**src/rtl/seq_mul_param.sv**
```systemverilog
// seq_mul_param: radix-2 shift-add sequential multiplier, W x W -> 2W.
// One product in flight; start/busy/done handshake; optional two's-complement
// mode handled by multiplying magnitudes and negating the result at the end.
module seq_mul_param #(
  parameter int W         = 16,
  parameter int SIGNED_EN = 1
) (
  input  logic           clk,
  input  logic           reset,
  input  logic           start,
  input  logic           signed_mode,
  input  logic [W-1:0]   a,
  input  logic [W-1:0]   b,
  output logic           busy,
  output logic           done,
  output logic [2*W-1:0] prod
);

  localparam int CW = $clog2(W);

  typedef enum logic [1:0] {IDLE, RUN, FIN} state_t;

  state_t           state, state_nxt;
  logic [W-1:0]     mcand;
  logic [2*W:0]     acc;   // {carry, upper, lower}
  logic [CW-1:0]    cnt;
  logic             neg;

  logic             sm;
  logic [W-1:0]     mag_a, mag_b;
  logic [W:0]       sum;
  logic [2*W-1:0]   res;

  // Signed mode collapses to a constant 0 when the feature is compiled out.
  assign sm    = signed_mode & (SIGNED_EN != 0);
  // The most negative value negates to itself, which reads back as 2^(W-1).
  assign mag_a = (sm && a[W-1]) ? -a : a;
  assign mag_b = (sm && b[W-1]) ? -b : b;
  // Carry bit is always 0 here (cleared by the previous shift), so reading the
  // top W+1 bits of acc is the same as zero-extending the upper half.
  assign sum   = acc[2*W:W] + {1'b0, (acc[0] ? mcand : {W{1'b0}})};
  assign res   = neg ? -acc[2*W-1:0] : acc[2*W-1:0];
  assign busy  = (state != IDLE);

  // State register.
  always_ff @(posedge clk or negedge reset) begin
    if (!reset) state <= IDLE;
    else        state <= state_nxt;
  end

  // Next-state: accept in IDLE, W iterations in RUN, one result edge in FIN.
  always_comb begin
    state_nxt = state;
    case (state)
      IDLE:    if (start) state_nxt = RUN;
      RUN:     if (cnt == CW'(W-1)) state_nxt = FIN;
      FIN:     state_nxt = IDLE;
      default: state_nxt = IDLE;
    endcase
  end

  // Datapath: operand load, shift-add iteration, result capture.
  always_ff @(posedge clk or negedge reset) begin
    if (!reset) begin
      mcand <= '0;
      acc   <= '0;
      cnt   <= '0;
      neg   <= 1'b0;
      prod  <= '0;
    end else begin
      case (state)
        IDLE: if (start) begin
          mcand <= mag_a;
          acc   <= {1'b0, {W{1'b0}}, mag_b};
          cnt   <= '0;
          neg   <= sm & (a[W-1] ^ b[W-1]);
        end
        RUN: begin
          acc <= {1'b0, sum, acc[W-1:1]};
          cnt <= cnt + 1'b1;
        end
        FIN:     prod <= res;
        default: ;
      endcase
    end
  end

  // done pulses for the single cycle after the FIN edge.
  always_ff @(posedge clk or negedge reset) begin
    if (!reset) done <= 1'b0;
    else        done <= (state == FIN);
  end

endmodule

```
**config.mk**
```make
export PLATFORM = ihp-sg13g2
export DESIGN_NAME = seq_mul_param
export DESIGN_NICKNAME = d
export VERILOG_FILES = /design/src/rtl/seq_mul_param.sv
export SDC_FILE = /design/constraint.sdc
export NUM_CORES = 1
export LEC_CHECK = 0
export BUFFER_PORTS_ARGS = -buffer_cell sg13g2_buf_2
export CAP_MARGIN = 20
export CORE_MARGIN = 22
export CORE_UTILIZATION = 50
export DETAILED_ROUTE_END_ITERATION = 10
export GPL_ROUTABILITY_DRIVEN = 1
export PLACE_DENSITY_LB_ADDON = 0.2
export SLEW_MARGIN = 20
export SYNTH_ARGS = -nofsm -noshare
export SYNTH_HDL_FRONTEND = slang
export SYNTH_SLANG_ARGS = --single-unit
export TNS_END_PERCENT = 30
```
**constraint.sdc**
```tcl
create_clock -name clk -period 5.6 [get_ports clk]
set_input_delay 0.28 -clock clk [delete_from_list [all_inputs] [get_ports clk]]
set_output_delay 0.28 -clock clk [all_outputs]
set_load 0.05 [all_outputs]
```
After elaboration in Yosys (flattened, before gate mapping)
Index checks and enable logic that the tools add are counted.
{"block": "totals", "word_cells": 38, "input_bits": 36, "register_bits": 89, "out_inout_bits": 34}
{"block": "op_classes", "muxes": 11, "addsub": 5, "eq_ne": 5, "reduce_logical": 8, "n_bitwise": 2}
{"op": "33-bit case mux with 2 select lines", "count": 1}
{"op": "16-bit 2-to-1 mux", "count": 3}
{"op": "33-bit 2-to-1 mux", "count": 1}
{"op": "32-bit 2-to-1 mux", "count": 1}
{"op": "16-bit negator", "count": 2}
{"op": "32-bit negator", "count": 1}
{"op": "17-bit by 16-bit adder with 17-bit output", "count": 1}
{"op": "4-bit case mux with 2 select lines", "count": 1}
{"op": "2-bit AND reduction", "count": 3}
{"op": "4-bit by 1-bit adder with 4-bit output, second input constant", "count": 1}
{"op": "4-bit equality test, second input constant", "count": 1}
{"op": "2-bit 2-to-1 mux", "count": 2}
{"op": "4-bit 2-to-1 mux", "count": 1}
{"op": "2-bit inequality test, second input constant", "count": 2}
{"op": "2-bit case mux with 2 select lines", "count": 1}
{"op": "2-bit nonzero test", "count": 2}
{"op": "2-bit by 1-bit equality test with 1-bit output, second input constant", "count": 1}
{"op": "2-bit equality test, second input constant", "count": 1}
{"op": "1-bit logical AND", "count": 2}
{"op": "2-bit zero test", "count": 1}
{"op": "1-bit bitwise AND", "count": 1}
{"op": "1-bit XOR", "count": 1}

Logic depth before layout (Yosys ltp)
Gate-level depths: netlist (run 1).
{"block": "logic_depth", "ltp_word": 4, "ltp_mapped": 13, "ltp_nobuf": 10}

Worst setup path after synthesis (run 1)
Ideal clock, no wire load.
{"block": "synth_path", "kind": "flip-flop to flip-flop", "startpoint": "register acc[0]", "endpoint": "register prod[31]", "slack_ps": 3654, "setup_time_ps": 126, "synth_period_minus_slack_ps": 1946, "path_buffers": 3, "arrival_ps": 1820, "path_stages_with_launch": 14, "path_cell_list": "dfrbpq_1 -> buf_8 -> or3_1 -> or4_1 -> buf_4 -> nor4_2 -> and4_1 -> buf_8 -> nand3b_1 -> or3_1 -> or3_1 -> o21ai_1 -> xor2_1 -> o21ai_1"}
{"block": "synth_between", "elab_chain_cells": 2}
{"item": "from (decl)", "line_no": "25", "source": "logic [2*W:0] acc;"}
{"item": "from (signal assigned)", "line_no": "74", "source": "acc <= {1'b0, {W{1'b0}}, mag_b};"}
{"item": "from (signal assigned)", "line_no": "79", "source": "acc <= {1'b0, sum, acc[W-1:1]};"}
{"item": "32-bit negator", "line_no": "42", "source": "assign res = neg ? -acc[2*W-1:0] : acc[2*W-1:0];"}
{"item": "32-bit 2-to-1 mux", "line_no": "42"}
{"item": "to (signal assigned)", "line_no": "82", "source": "FIN: prod <= res;"}
{"item": "to (decl)", "line_no": "16", "source": "output logic [2*W-1:0] prod"}
No other way between the ends.
A chain may end at the register's enable or synchronous reset.

Worst setup path after layout (run 1)
{"block": "layout_path", "startpoint": "register acc[1]", "endpoint": "register prod[31]"}
Same word-level chain as after synthesis.

==> results of run 1 <==
-- worst max path at each step --
stage,end,slack (ns),cells after the start
final,prod[31]$_DFFE_PN0P_,3.43,10
after global routing,prod[31]$_DFFE_PN0P_,3.26,10
after CTS,prod[31]$_DFFE_PN0P_,3.41,10
after global placement,prod[31]$_DFFE_PN0P_,3.47,10
after floorplan,prod[31]$_DFFE_PN0P_,3.65,13
after detailed placement,prod[31]$_DFFE_PN0P_,3.45,10
-- worst max-delay path, stage by stage, from the launching register on --
cell	delay, ns
dfrbpq_1	0.21
or3_1	0.18
or4_1	0.28
nor4_2	0.19
and4_1	0.28
nand3b_1	0.22
or3_1	0.22
or3_1	0.17
o21ai_1	0.11
xor2_1	0.13
o21ai_1	0.06
-- per-layer routing --
| layer | GRT usage [%] | part of all wire [%] | wire [um] |
|---|---|---|---|
| Metal2 | 19.5 | 55 | 10400 |
| Metal3 | 11.8 | 43 | 8160 |
| Metal4 | 0.0527 | 1.8 | 340 |
| Metal5 | 0 | 0.021 | 4 |
-- flip-flops by register name (all words and copies together) (netlist names) --
register / flops
mcand: 16
acc: 32
cnt: 4
prod: 32
neg: 1
state: 2
done: 1
-- power groups by stage --
stage                     Clock [uW]  Sequential (uW)  Combinational, uW
after floorplan                    0             1440                736
after global placement             0             1380               1030
after detailed placement           0             1400               1060
after CTS                        639             1390               1060
after global routing             664             1420               1180
final                            627             1390               1060
-- cell usage in the layout (no fill, tap or decap), drive strengths merged, types with 19 or more instances in the layout --
cell / n
and2: 20
inv: 49
nand3: 19
nor2: 37
buf: 144
a21oi: 26
xnor2: 48
a22oi: 34
o21ai: 112
xor2: 39
dfrbpq: 88
nand2: 109
-- area by class of cell --
cell class	count	area share, %
clock buffer	17	6.48
clock inverter	8	0.377
inverter	41	1.93
multi-input combinational	520	44.9
sequential	88	37.3
timing repair buffer	127	9.06
-- cell usage after synthesis --
library cell  instances  area share (%)
o21ai_1             112              10
nand2_1             109             7.8
dfrbpq_1             88              43
buf_1                50             3.6
xnor2_1              48             6.9
inv_1                41             2.2
xor2_1               39             5.6
nor2_1               37             2.6
a22oi_1              34             3.6
a21oi_1              26             2.3
and2_1               20             1.8
nand3_1              19             1.7
nor3_1               12             1.1
or2_1                12             1.1
or3_1                 8             1.0
mux2_1                7             1.3
nand2b_1              6            0.54
nor2b_1               5            0.45
nor4_1                5            0.54
or4_1                 5            0.72
a21o_1                4            0.50
nand3b_1              3            0.38
nand4_1               3            0.32
a221oi_1              2            0.29
and3_1                2            0.25
buf_8                 2            0.47
and4_1                1            0.14
buf_4                 1            0.14
nor4_2                1            0.21
-- cell families (layout without fill, tap and decap cells) --
group | count (synthesis) | count (layout) | synth area share, %
simple gates | 248 | 248 | 20.6
buf+inv | 94 | 193 | 6.39
xor+xnor | 87 | 87 | 12.5
mux | 7 | 7 | 1.25
compound gates | 178 | 178 | 16.8
flops | 88 | 88 | 42.5
-- stage by stage --
stage / cell area [um2] / worst slack (ns) / util, %
after detailed placement: 10800 / 3.45 / 54.2
after global routing: 11600 / 3.26 / 58.2
final: 11600 / 3.43 / 58.2
after CTS: 11600 / 3.41 / 58.2
after floorplan: 10100 / 3.65 / -
after global placement: 10800 / 3.47 / 54.2
==> impl_summary.log, run 1 <==
[metrics] number of port buffers: 69
[metrics] endpoint of the worst register-to-register path: prod[31]$_DFFE_PN0P_
[metrics] y dimension of the die: 186 um
[metrics] Tightest Pin Transition: 0.287 ns
[metrics] crit end category: register
[metrics] combined area of the multi-input logic cells: 5180 um2
[metrics] master cell of the clock root buffer: buf_8
[metrics] sequential share of the synthesized area: 42.5%
[metrics] proportion of layout cells with a drive suffix above 1: 10.9%
[metrics] clock slew at the register clock pins of the worst setup and hold paths: 0.03 ns
[metrics] result of the run: finished, violations left
[metrics] achievable frequency: 462 MHz
[metrics] via count normalized by instance count: 6.11
[metrics] r2r worst-path depth: 10
[metrics] remaining antenna violation count after routing: 0
[metrics] minimum clock period after layout: 2.17 ns
[metrics] number of antenna violations at the first check in global routing: 0
[metrics] post-synth net total: 738
[metrics] largest fanout on the critical path: 7
[metrics] maximum number of pins on one net before global-route repair: 17
[metrics] worst skew pair latency: 0.30 ns
[metrics] first-pass iteration count of the detailed router: 4
[metrics] setup slack of the worst register-to-register path: 3.43 ns
[metrics] unrepaired setup endpoints after global routing: no
[metrics] relative slew slack: 88.6%
[metrics] register area: 4310 um2
[metrics] post-synthesis average cell area: 14.4 um2
[metrics] Ports: 70
[metrics] vias in the first global route: 5050
[metrics] Resize count post-CTS: 0
[metrics] class of the tightest hold or removal check: in2async
[metrics] count of final setup violators: 0
[metrics] Area growth, synth to finish: 14.0%
[metrics] violated checks: max-fanout violations
[metrics] Num CTS Buffers: 17
[metrics] ANT cells: 0
[metrics] Synth Warn #: 1
[metrics] Clk network pwr share: 20.4%
[metrics] final wirelength: 18.9 mm
[metrics] sw frac: 32.8%
[metrics] die width: 186 um
[metrics] number of design-rule violations left by the first detailed-router iteration: 286
[metrics] CP arrival: 2.34 ns
[metrics] filler cell count: 1095
[metrics] origin of the worst setup path: acc[1]$_DFFE_PN0P_
[metrics] # clock sinks: 88
[metrics] kind of critical path: reg2reg
[metrics] Overall Global Routing Usage: 7.61%
[metrics] Comb pwr share: 34.5%
[metrics] number of cells in the finished layout apart from fillers: 801
[metrics] last weighted congestion value of the routability-driven placer: 0.503
[metrics] PwrDens: 266 nW/um2
[metrics] final hold violation count: 0
[metrics] global-route wire length before repair: 30.9 mm
[metrics] setup total negative slack: 0 ns
[metrics] worst hold slack after final layout: 0.189 ns
[metrics] Data required, critical path: 5.78 ns
[metrics] total power: 3070 uW
[metrics] Leak: 0.586 uW
[metrics] post-detail-place hpwl: 14.9 mm
[metrics] buffer count from post-CTS setup fixing: 0
[metrics] clock tree from TritonCTS: done
[metrics] post-layout net count: 831
[metrics] internal power: 2060 uW
[metrics] hold buffers post-CTS: 0
[metrics] remaining design rule violation count: 0
[metrics] Tap Cells: 0
[metrics] ratio of final minimum period to clock period: 38.7%
[metrics] Post-Synthesis Cells: 702
[metrics] Remaining Overflow, GRT: 0
[metrics] maximum buffer depth of the clock tree: 2
[metrics] IR Drop Worst-Case VDD: 0.0213 V
[metrics] Critical Path Start Type: register
[metrics] CTS HTree Levels: 4
[metrics] via count: 4891
[metrics] number of pins with negative max-slew slack in the final report: 0
[metrics] clock tree skew after final layout: 0.00615 ns
[metrics] area of the core: 19900 um2
[metrics] initial standard-cell utilization of the core: 51.0%
[metrics] Placed Instances: 776
[metrics] Cell Rows: 37
[metrics] Cell variety after synth: 29
[metrics] reg2reg start: acc[1]$_DFFE_PN0P_
[metrics] routed len/inst: 23.6 um
[metrics] sequential cell fraction of total power: 45.1%
[metrics] full die area: 34800 um2
[metrics] max-fanout violation count: 1
[metrics] flop and latch count out of synthesis: 88
[metrics] net switching component of the power: 1010 uW
[metrics] synthesized cell area: 10100 um2
[metrics] max-cap violation count: 0
Power figures use the tool's default switching activity.
==> inputs of run 2 (changes only) <==
==> constraint.sdc (replaced) <==
create_clock -name clk -period 1.85 [get_ports clk]
set_input_delay 0.0925 -clock clk [delete_from_list [all_inputs] [get_ports clk]]
set_output_delay 0.0925 -clock clk [all_outputs]
set_load 0.05 [all_outputs]
==> run 2 against run 1 <==
Compared with the run above:
- the flow still finishes with violations (max-fanout violations)
- sequential share of layout area decreased by 0.88 points
- hold slack got worse by 0.17 ns
- final area up 2.5%
- routed wire length grew 6.2%
- sequential cell count unchanged
- via count increased by 5.5%
- die area unchanged
- first-iteration DRC count decreased by 0.35%
- maximum frequency grew 22%
- highest routed layer is now Metal4
==> impl_summary.log, run 2 (same netlist as run 1, synthesis figures left out) <==
[metrics] last weighted congestion value of the routability-driven placer: 0.494 (was 0.503)
[metrics] number of port buffers: 69 (unchanged)
[metrics] total power: 9510 uW (was 3070 uW)
[metrics] combined area of the multi-input logic cells: 5220 um2 (was 5180 um2)
[metrics] CP most frequent cell: o21ai_1 (was or3_1)
[metrics] global-route wire length before repair: 31.3 mm (was 30.9 mm)
[metrics] Critical Path Start Type: register (unchanged)
[metrics] master cell of the clock root buffer: buf_8 (unchanged)
[metrics] post-route cell area: 11800 um2 (was 11600 um2)
[metrics] register area: 4310 um2 (about the same)
[metrics] registers with the most flip-flops: acc (32), prod (32), mcand (16) (unchanged)
[metrics] clock tree skew after final layout: 0.00286 ns (was 0.00615 ns)
[metrics] ratio of final minimum period to clock period: 95.6% (was 38.7%)
[metrics] max-cap violation count: 0 (unchanged)
[metrics] CP arrival: 1.95 ns (was 2.34 ns)
[metrics] commonest cells after routing, fill and taps aside: o21ai_1, nand2_1, dfrbpq_1 (unchanged)
[metrics] post-route setup slack: 0.0821 ns (was 3.43 ns)
[metrics] via count: 5158 (was 4891)
[metrics] routed len/inst: 24.1 um (was 23.6 um)
[metrics] Remaining Overflow, GRT: 0 (unchanged)
[metrics] final wirelength: 20.0 mm (was 18.9 mm)
[metrics] post-layout net count: 861 (was 831)
[metrics] kind of critical path: reg2reg (unchanged)
[metrics] die width: 186 um (unchanged)
[metrics] number of pins with negative max-slew slack in the final report: 0 (unchanged)
[metrics] IR Drop Worst-Case VDD: 0.0145 V (was 0.0213 V)
[metrics] net switching component of the power: 3170 uW (was 1010 uW)
[metrics] class of the tightest hold or removal check: in2reg (was in2async)
[metrics] ANT cells: 0 (unchanged)
[metrics] Ports: 70 (unchanged)
[metrics] result of the run: finished, violations left (unchanged)
[metrics] sequential cell fraction of total power: 43.6% (was 45.1%)
[metrics] largest fanout on the critical path: 4 (was 7)
[metrics] count of final setup violators: 0 (unchanged)
[metrics] relative slew slack: 87.2% (was 88.6%)
[metrics] setup slack of the worst register-to-register path: 0.08 ns (was 3.43 ns)
[metrics] Data required, critical path: 2.03 ns (was 5.78 ns)
[metrics] Area growth, synth to finish: 16.8% (was 14.0%)
[metrics] post-placement setup slack: 0.0260 ns (was 3.45 ns)
[metrics] initial standard-cell utilization of the core: 51.0% (unchanged)
[metrics] Comb pwr share: 36.2% (was 34.5%)
[metrics] vias in the first global route: 4953 (was 5050)
[metrics] minimum clock period after layout: 1.77 ns (was 2.17 ns)
[metrics] filler cell count: 1097 (was 1095)
[metrics] worst hold slack after final layout: 0.0177 ns (was 0.189 ns)
[metrics] via count normalized by instance count: 6.21 (was 6.11)
[metrics] cell with the largest stage delay on the worst path: dfrbpq_1 (was or4_1)
[metrics] internal power: 6330 uW (was 2060 uW)
[metrics] placed inst area: 10900 um2 (was 10800 um2)
[metrics] sw frac: 33.4% (was 32.8%)
[metrics] PwrDens: 803 nW/um2 (was 266 nW/um2)
[metrics] CTS HTree Levels: 4 (unchanged)
[metrics] unrepaired setup endpoints after global routing: yes (was no)
[metrics] full die area: 34800 um2 (unchanged)
[metrics] remaining antenna violation count after routing: 0 (unchanged)
[metrics] crit end category: register (unchanged)
[metrics] maximum buffer depth of the clock tree: 2 (unchanged)
[metrics] remaining design rule violation count: 0 (unchanged)
[metrics] Worst path top cell family by delay: compound AO/OA/AOI/OAI gates (was simple AND/OR/NAND/NOR gates)
[metrics] number of antenna violations at the first check in global routing: 0 (unchanged)
[metrics] achievable frequency: 566 MHz (was 462 MHz)
[metrics] post-detail-place hpwl: 15.8 mm (was 14.9 mm)
[metrics] Cell Rows: 37 (unchanged)
[metrics] clock slew at the register clock pins of the worst setup and hold paths: 0.03 ns (about the same)
[metrics] first-pass iteration count of the detailed router: 4 (unchanged)
[metrics] max-fanout violation count: 1 (unchanged)
[metrics] Tap Cells: 0 (unchanged)
[metrics] critical path, cell by cell: buf_1, o21ai_1, o21ai_1, a21oi_2, or3_1, nand3_1, a21o_1, o21ai_1, buf_1, nand3_1, a22oi_1, or4_1 (was or3_1, or4_1, nor4_2, and4_1, nand3b_1, or3_1, or3_1, o21ai_1, xor2_1, o21ai_1)
[metrics] number of design-rule violations left by the first detailed-router iteration: 285 (was 286)
[metrics] maximum number of pins on one net before global-route repair: 17 (unchanged)
[metrics] y dimension of the die: 186 um (unchanged)
[metrics] Tightest Pin Transition: 0.320 ns (was 0.287 ns)
[metrics] proportion of layout cells with a drive suffix above 1: 12.4% (was 10.9%)
[metrics] final hold violation count: 0 (unchanged)
[metrics] # clock sinks: 88 (unchanged)
[metrics] largest stage delay on the critical path: 0.19 ns (was 0.28 ns)
[metrics] leading cell type in the layout, fill and taps excluded: o21ai_1 (unchanged)
[metrics] Overall Global Routing Usage: 7.92% (was 7.61%)
[metrics] Num CTS Buffers: 17 (unchanged)
[metrics] clock tree from TritonCTS: done (unchanged)
[metrics] worst skew pair latency: 0.30 ns (about the same)
[metrics] area of the core: 19900 um2 (unchanged)
[metrics] Clk network pwr share: 20.1% (was 20.4%)
[metrics] Buf+Inv Stages, Crit Path: 2 (was 0)
[metrics] Leak: 0.568 uW (was 0.586 uW)
[metrics] violated checks: max-fanout violations (unchanged)
-- run 2: final cells by class --
class                           count  area share, %
Sequential cell                    88           36.4
Multi-Input combinational cell    520           44.1
Timing Repair Buffer              157           10.9
Clock inverter                      8          0.368
Inverter                           41           1.88
Clock buffer                       17           6.33
-- run 2: layer usage --
layer,GRT usage [%],wire (um)
Metal5,0,0
Metal2,20.7,10900
Metal4,0.0132,566
Metal3,12.0,8600
-- run 2: power by group through the flow --
stage / logic, uW / clock network [uW] / registers, uW
3_5_place_dp: 3360 / 0 / 4170
3_3_place_gp: 3280 / 0 / 4140
4_1_cts: 3370 / 1940 / 4150
2_1_floorplan: 2230 / 0 / 4370
5_1_grt: 3800 / 2020 / 4220
6_report: 3440 / 1920 / 4150
-- run 2: timing repair --
item,4_1_cts,5_1_grt
endpoints found under the setup margin,0,7
hold endpoints to repair,1,0
hold buffers,1,0
gates resized for setup,0,8
setup buffers,0,7
-- run 2: final timing paths --
path / from / end / depth (start not counted)
max: acc[21]$_DFFE_PN0P_ / acc[25]$_DFFE_PN0P_ / 12
min: a[6] / mcand[6]$_DFFE_PN0P_ / 3
max reg2reg: acc[21]$_DFFE_PN0P_ / acc[25]$_DFFE_PN0P_ / 12
min reg2reg: prod[12]$_DFFE_PN0P_ / prod[12]$_DFFE_PN0P_ / 2
max in group asynchronous: reset / acc[1]$_DFFE_PN0P_ / 3
min in group asynchronous: reset / mcand[4]$_DFFE_PN0P_ / 1
-- run 2: stage by stage --
| stage | utilization (%) | setup TNS, ns | cells |
|---|---|---|---|
| after floorplan | - | -0.0658 | 702 |
| after global placement | 55.0 | 0 | 798 |
| after detailed placement | 55.0 | 0 | 798 |
| after CTS | 59.1 | 0 | 824 |
| after global routing | 59.6 | -0.0297 | 831 |
| final | 59.6 | 0 | 831 |
-- run 2: worst register-to-register path, stage by stage (launching register included) --
cell      delay (ns)
dfrbpq_1        0.19
buf_1           0.12
o21ai_1         0.15
o21ai_1         0.12
a21oi_2         0.11
or3_1           0.14
nand3_1         0.10
a21o_1          0.17
o21ai_1         0.11
buf_1           0.12
nand3_1         0.12
a22oi_1         0.11
or4_1           0.10
==> inputs of run 3 (changes only) <==
==> constraint.sdc (replaced) <==
create_clock -name clk -period 1.85 [get_ports clk]
set_input_delay 0.37 -clock clk [delete_from_list [all_inputs] [get_ports clk]]
set_output_delay 0.37 -clock clk [all_outputs]
set_load 0.05 [all_outputs]
==> run 3 against run 2 <==
Compared with the run above:
- the flow still finishes with violations (max-fanout violations)
- critical endpoint unchanged
- via count shrank 0.66%
- die area is the same
- critical path type unchanged
- largest cell class unchanged
- clock power about the same
- sequential share of layout area decreased by 0.41 points
==> impl_summary.log, run 3 (same netlist as run 1, synthesis figures left out) <==
[metrics] ANT cells: 0 (unchanged)
[metrics] remaining design rule violation count: 0 (unchanged)
[metrics] vias in the first global route: 4950 (was 4953)
[metrics] clock tree from TritonCTS: done (unchanged)
[metrics] number of design-rule violations left by the first detailed-router iteration: 350 (was 285)
[metrics] clock tree skew after final layout: 0.00582 ns (was 0.00286 ns)
[metrics] master cell of the clock root buffer: buf_8 (unchanged)
[metrics] clock slew at the register clock pins of the worst setup and hold paths: 0.03 ns (about the same)
[metrics] ratio of final minimum period to clock period: 98.7% (was 95.6%)
[metrics] maximum buffer depth of the clock tree: 2 (unchanged)
[metrics] full die area: 34800 um2 (unchanged)
[metrics] hold path startpoint: prod[8]$_DFFE_PN0P_ (was a[6])
[metrics] number of pins with negative max-slew slack in the final report: 0 (unchanged)
[metrics] initial standard-cell utilization of the core: 51.0% (unchanged)
[metrics] final hold violation count: 0 (unchanged)
[metrics] cell with the largest stage delay on the worst path: o21ai_1 (was dfrbpq_1)
[metrics] # clock sinks: 88 (unchanged)
[metrics] registers with the most flip-flops: acc (32), prod (32), mcand (16) (unchanged)
[metrics] Tap Cells: 0 (unchanged)
[metrics] post-layout net count: 880 (was 861)
[metrics] placed inst area: 11100 um2 (was 10900 um2)
[metrics] max-fanout violation count: 1 (unchanged)
[metrics] unrepaired setup endpoints after global routing: yes (unchanged)
[metrics] post-detail-place hpwl: 15.9 mm (was 15.8 mm)
[metrics] origin of the worst setup path: mcand[1]$_DFFE_PN0P_ (was acc[21]$_DFFE_PN0P_)
[metrics] setup total negative slack: 0 ns (unchanged)
[metrics] PwrDens: 797 nW/um2 (was 803 nW/um2)
[metrics] critical path, cell by cell: nor2_2, o21ai_1, o21ai_1, buf_1, or2_1, nand3_1, a21o_1, o21ai_1, and2_1, a221oi_1, or4_1 (was buf_1, o21ai_1, o21ai_1, a21oi_2, or3_1, nand3_1, a21o_1, o21ai_1, buf_1, nand3_1, a22oi_1, or4_1)
[metrics] area of the core: 19900 um2 (unchanged)
[metrics] reg2reg start: mcand[1]$_DFFE_PN0P_ (was acc[21]$_DFFE_PN0P_)
[metrics] Critical Path Start Type: register (unchanged)
[metrics] IR Drop Worst-Case VDD: 0.0117 V (was 0.0145 V)
[metrics] violated checks: max-fanout violations (unchanged)
[metrics] via count: 5124 (was 5158)
[metrics] Buf+Inv Stages, Crit Path: 1 (was 2)
[metrics] kind of critical path: reg2reg (unchanged)
[metrics] Remaining Overflow, GRT: 0 (unchanged)
[metrics] Overall Global Routing Usage: 7.85% (was 7.92%)
[metrics] worst skew pair latency: 0.30 ns (about the same)
[metrics] proportion of layout cells with a drive suffix above 1: 12.7% (was 12.4%)
[metrics] CP arrival: 2.00 ns (was 1.95 ns)
[metrics] register area: 4320 um2 (was 4310 um2)
[metrics] Worst Hold Path EP: prod[8]$_DFFE_PN0P_ (was mcand[6]$_DFFE_PN0P_)
[metrics] first-pass iteration count of the detailed router: 4 (unchanged)
[metrics] Ports: 70 (unchanged)
[metrics] Worst path top cell family by delay: compound AO/OA/AOI/OAI gates (unchanged)
[metrics] setup slack of the worst register-to-register path: 0.02 ns (was 0.08 ns)
[metrics] r2r worst-path depth: 11 (was 12)
[metrics] result of the run: finished, violations left (unchanged)
[metrics] via count normalized by instance count: 6.03 (was 6.21)
[metrics] final wirelength: 20.1 mm (was 20.0 mm)
[metrics] Data required, critical path: 2.03 ns (about the same)
[metrics] post-route cell area: 12000 um2 (was 11800 um2)
[metrics] CP most frequent cell: o21ai_1 (unchanged)
[metrics] remaining antenna violation count after routing: 0 (unchanged)
[metrics] Area growth, synth to finish: 18.3% (was 16.8%)
[metrics] largest fanout on the critical path: 4 (unchanged)
[metrics] Cell Rows: 37 (unchanged)
[metrics] count of final setup violators: 0 (unchanged)
[metrics] filler cell count: 1081 (was 1097)
[metrics] endpoint of the worst register-to-register path: acc[25]$_DFFE_PN0P_ (unchanged)
[metrics] achievable frequency: 548 MHz (was 566 MHz)
[metrics] crit end category: register (unchanged)
[metrics] leading cell type in the layout, fill and taps excluded: o21ai_1 (unchanged)
[metrics] number of antenna violations at the first check in global routing: 0 (unchanged)
[metrics] combined area of the multi-input logic cells: 5230 um2 (was 5220 um2)
[metrics] Tightest Pin Transition: 0.339 ns (was 0.320 ns)
[metrics] worst hold path depth: 2 (was 3)
[metrics] Num CTS Buffers: 17 (unchanged)
[metrics] die width: 186 um (unchanged)
[metrics] post-route setup slack: 0.0243 ns (was 0.0821 ns)
[metrics] minimum clock period after layout: 1.83 ns (was 1.77 ns)
[metrics] Leak: 0.561 uW (was 0.568 uW)
[metrics] CTS HTree Levels: 4 (unchanged)
[metrics] largest stage delay on the critical path: 0.28 ns (was 0.19 ns)
[metrics] y dimension of the die: 186 um (unchanged)
[metrics] number of port buffers: 69 (unchanged)
[metrics] relative slew slack: 86.5% (was 87.2%)
[metrics] routed len/inst: 23.7 um (was 24.1 um)
[metrics] maximum number of pins on one net before global-route repair: 17 (unchanged)
[metrics] last weighted congestion value of the routability-driven placer: 0.501 (was 0.494)
[metrics] max-cap violation count: 0 (unchanged)
[metrics] hold buffers post-CTS: 0 (was 1)
[metrics] post-placement setup slack: -0.0299 ns (was 0.0260 ns)
[metrics] global-route wire length before repair: 31.4 mm (was 31.3 mm)
[metrics] class of the tightest hold or removal check: reg2reg (was in2reg)
[metrics] commonest cells after routing, fill and taps aside: o21ai_1, nand2_1, buf_1 (was o21ai_1, nand2_1, dfrbpq_1)
[metrics] worst hold slack after final layout: 0.278 ns (was 0.0177 ns)
[run 3: changes by cell type in the layout (fill, tap and decap cells not counted), moves of 2 or more]
| cell | before | now |
|---|---|---|
| dfrbpq_1 | 87 | 83 |
| buf_1 | 78 | 97 |
| buf_4 | 0 | 3 |
| dfrbpq_2 | 1 | 5 |
| buf_2 | 78 | 76 |
[run 3: metal layers]
metal	part of all wire [%]	wire length (um)	vias to the layer above	GRT usage (%)
Metal1	-	-	2713	-
Metal4	3.7	752	2	0
Metal5	0	0	-	0
Metal3	41	8340	155	11.5
Metal2	55	11000	2254	21.0
[run 3: worst register-to-register path, stage delays in order, from the launching register on]
cell	delay, ns
dfrbpq_2	0.20
nor2_2	0.06
o21ai_1	0.14
o21ai_1	0.28
buf_1	0.14
or2_1	0.10
nand3_1	0.09
a21o_1	0.16
o21ai_1	0.13
and2_1	0.12
a221oi_1	0.08
or4_1	0.21
[run 3: worst max-delay path by stage]
stage / end / slack, ns / cells past startpoint
6_report: acc[25]$_DFFE_PN0P_ / 0.02 / 11
5_1_grt: acc[31]$_DFFE_PN0P_ / -0.07 / 11
4_1_cts: acc[30]$_DFFE_PN0P_ / 0.003 / 11
3_5_place_dp: acc[15]$_DFFE_PN0P_ / -0.03 / 11
3_3_place_gp: acc[15]$_DFFE_PN0P_ / 0.02 / 11
2_1_floorplan: prod[31]$_DFFE_PN0P_ / -0.07 / 13
[run 3: through the flow]
stage | total power (uW) | util [%] | instances
floorplan | 6600 | - | 702
global placement | 7420 | 55.7 | 816
detailed placement | 7550 | 55.7 | 816
global route | 10100 | 60.4 | 850
CTS | 9490 | 59.8 | 842
finish | 9560 | 60.4 | 850
[run 3: final cells by class]
type                            count  area share, %
Sequential cell                    88           36.0
Inverter                           41           1.86
Clock inverter                      8          0.363
Timing Repair Buffer              176           12.0
Clock buffer                       17           6.25
Multi-Input combinational cell    520           43.6
[run 3: where the power goes]
part           internal (uW)  switching [uW]
Clock                   1310             606
Sequential              3700             470
Combinational           1370            2110
Total                   6380            3180
[run 3: repair_timing]
item                       in CTS  in global routing
setup endpoints to repair       1                  8
pin swaps                       1                 16
setup buffers                   1                  8
gates resized for setup         0                 15
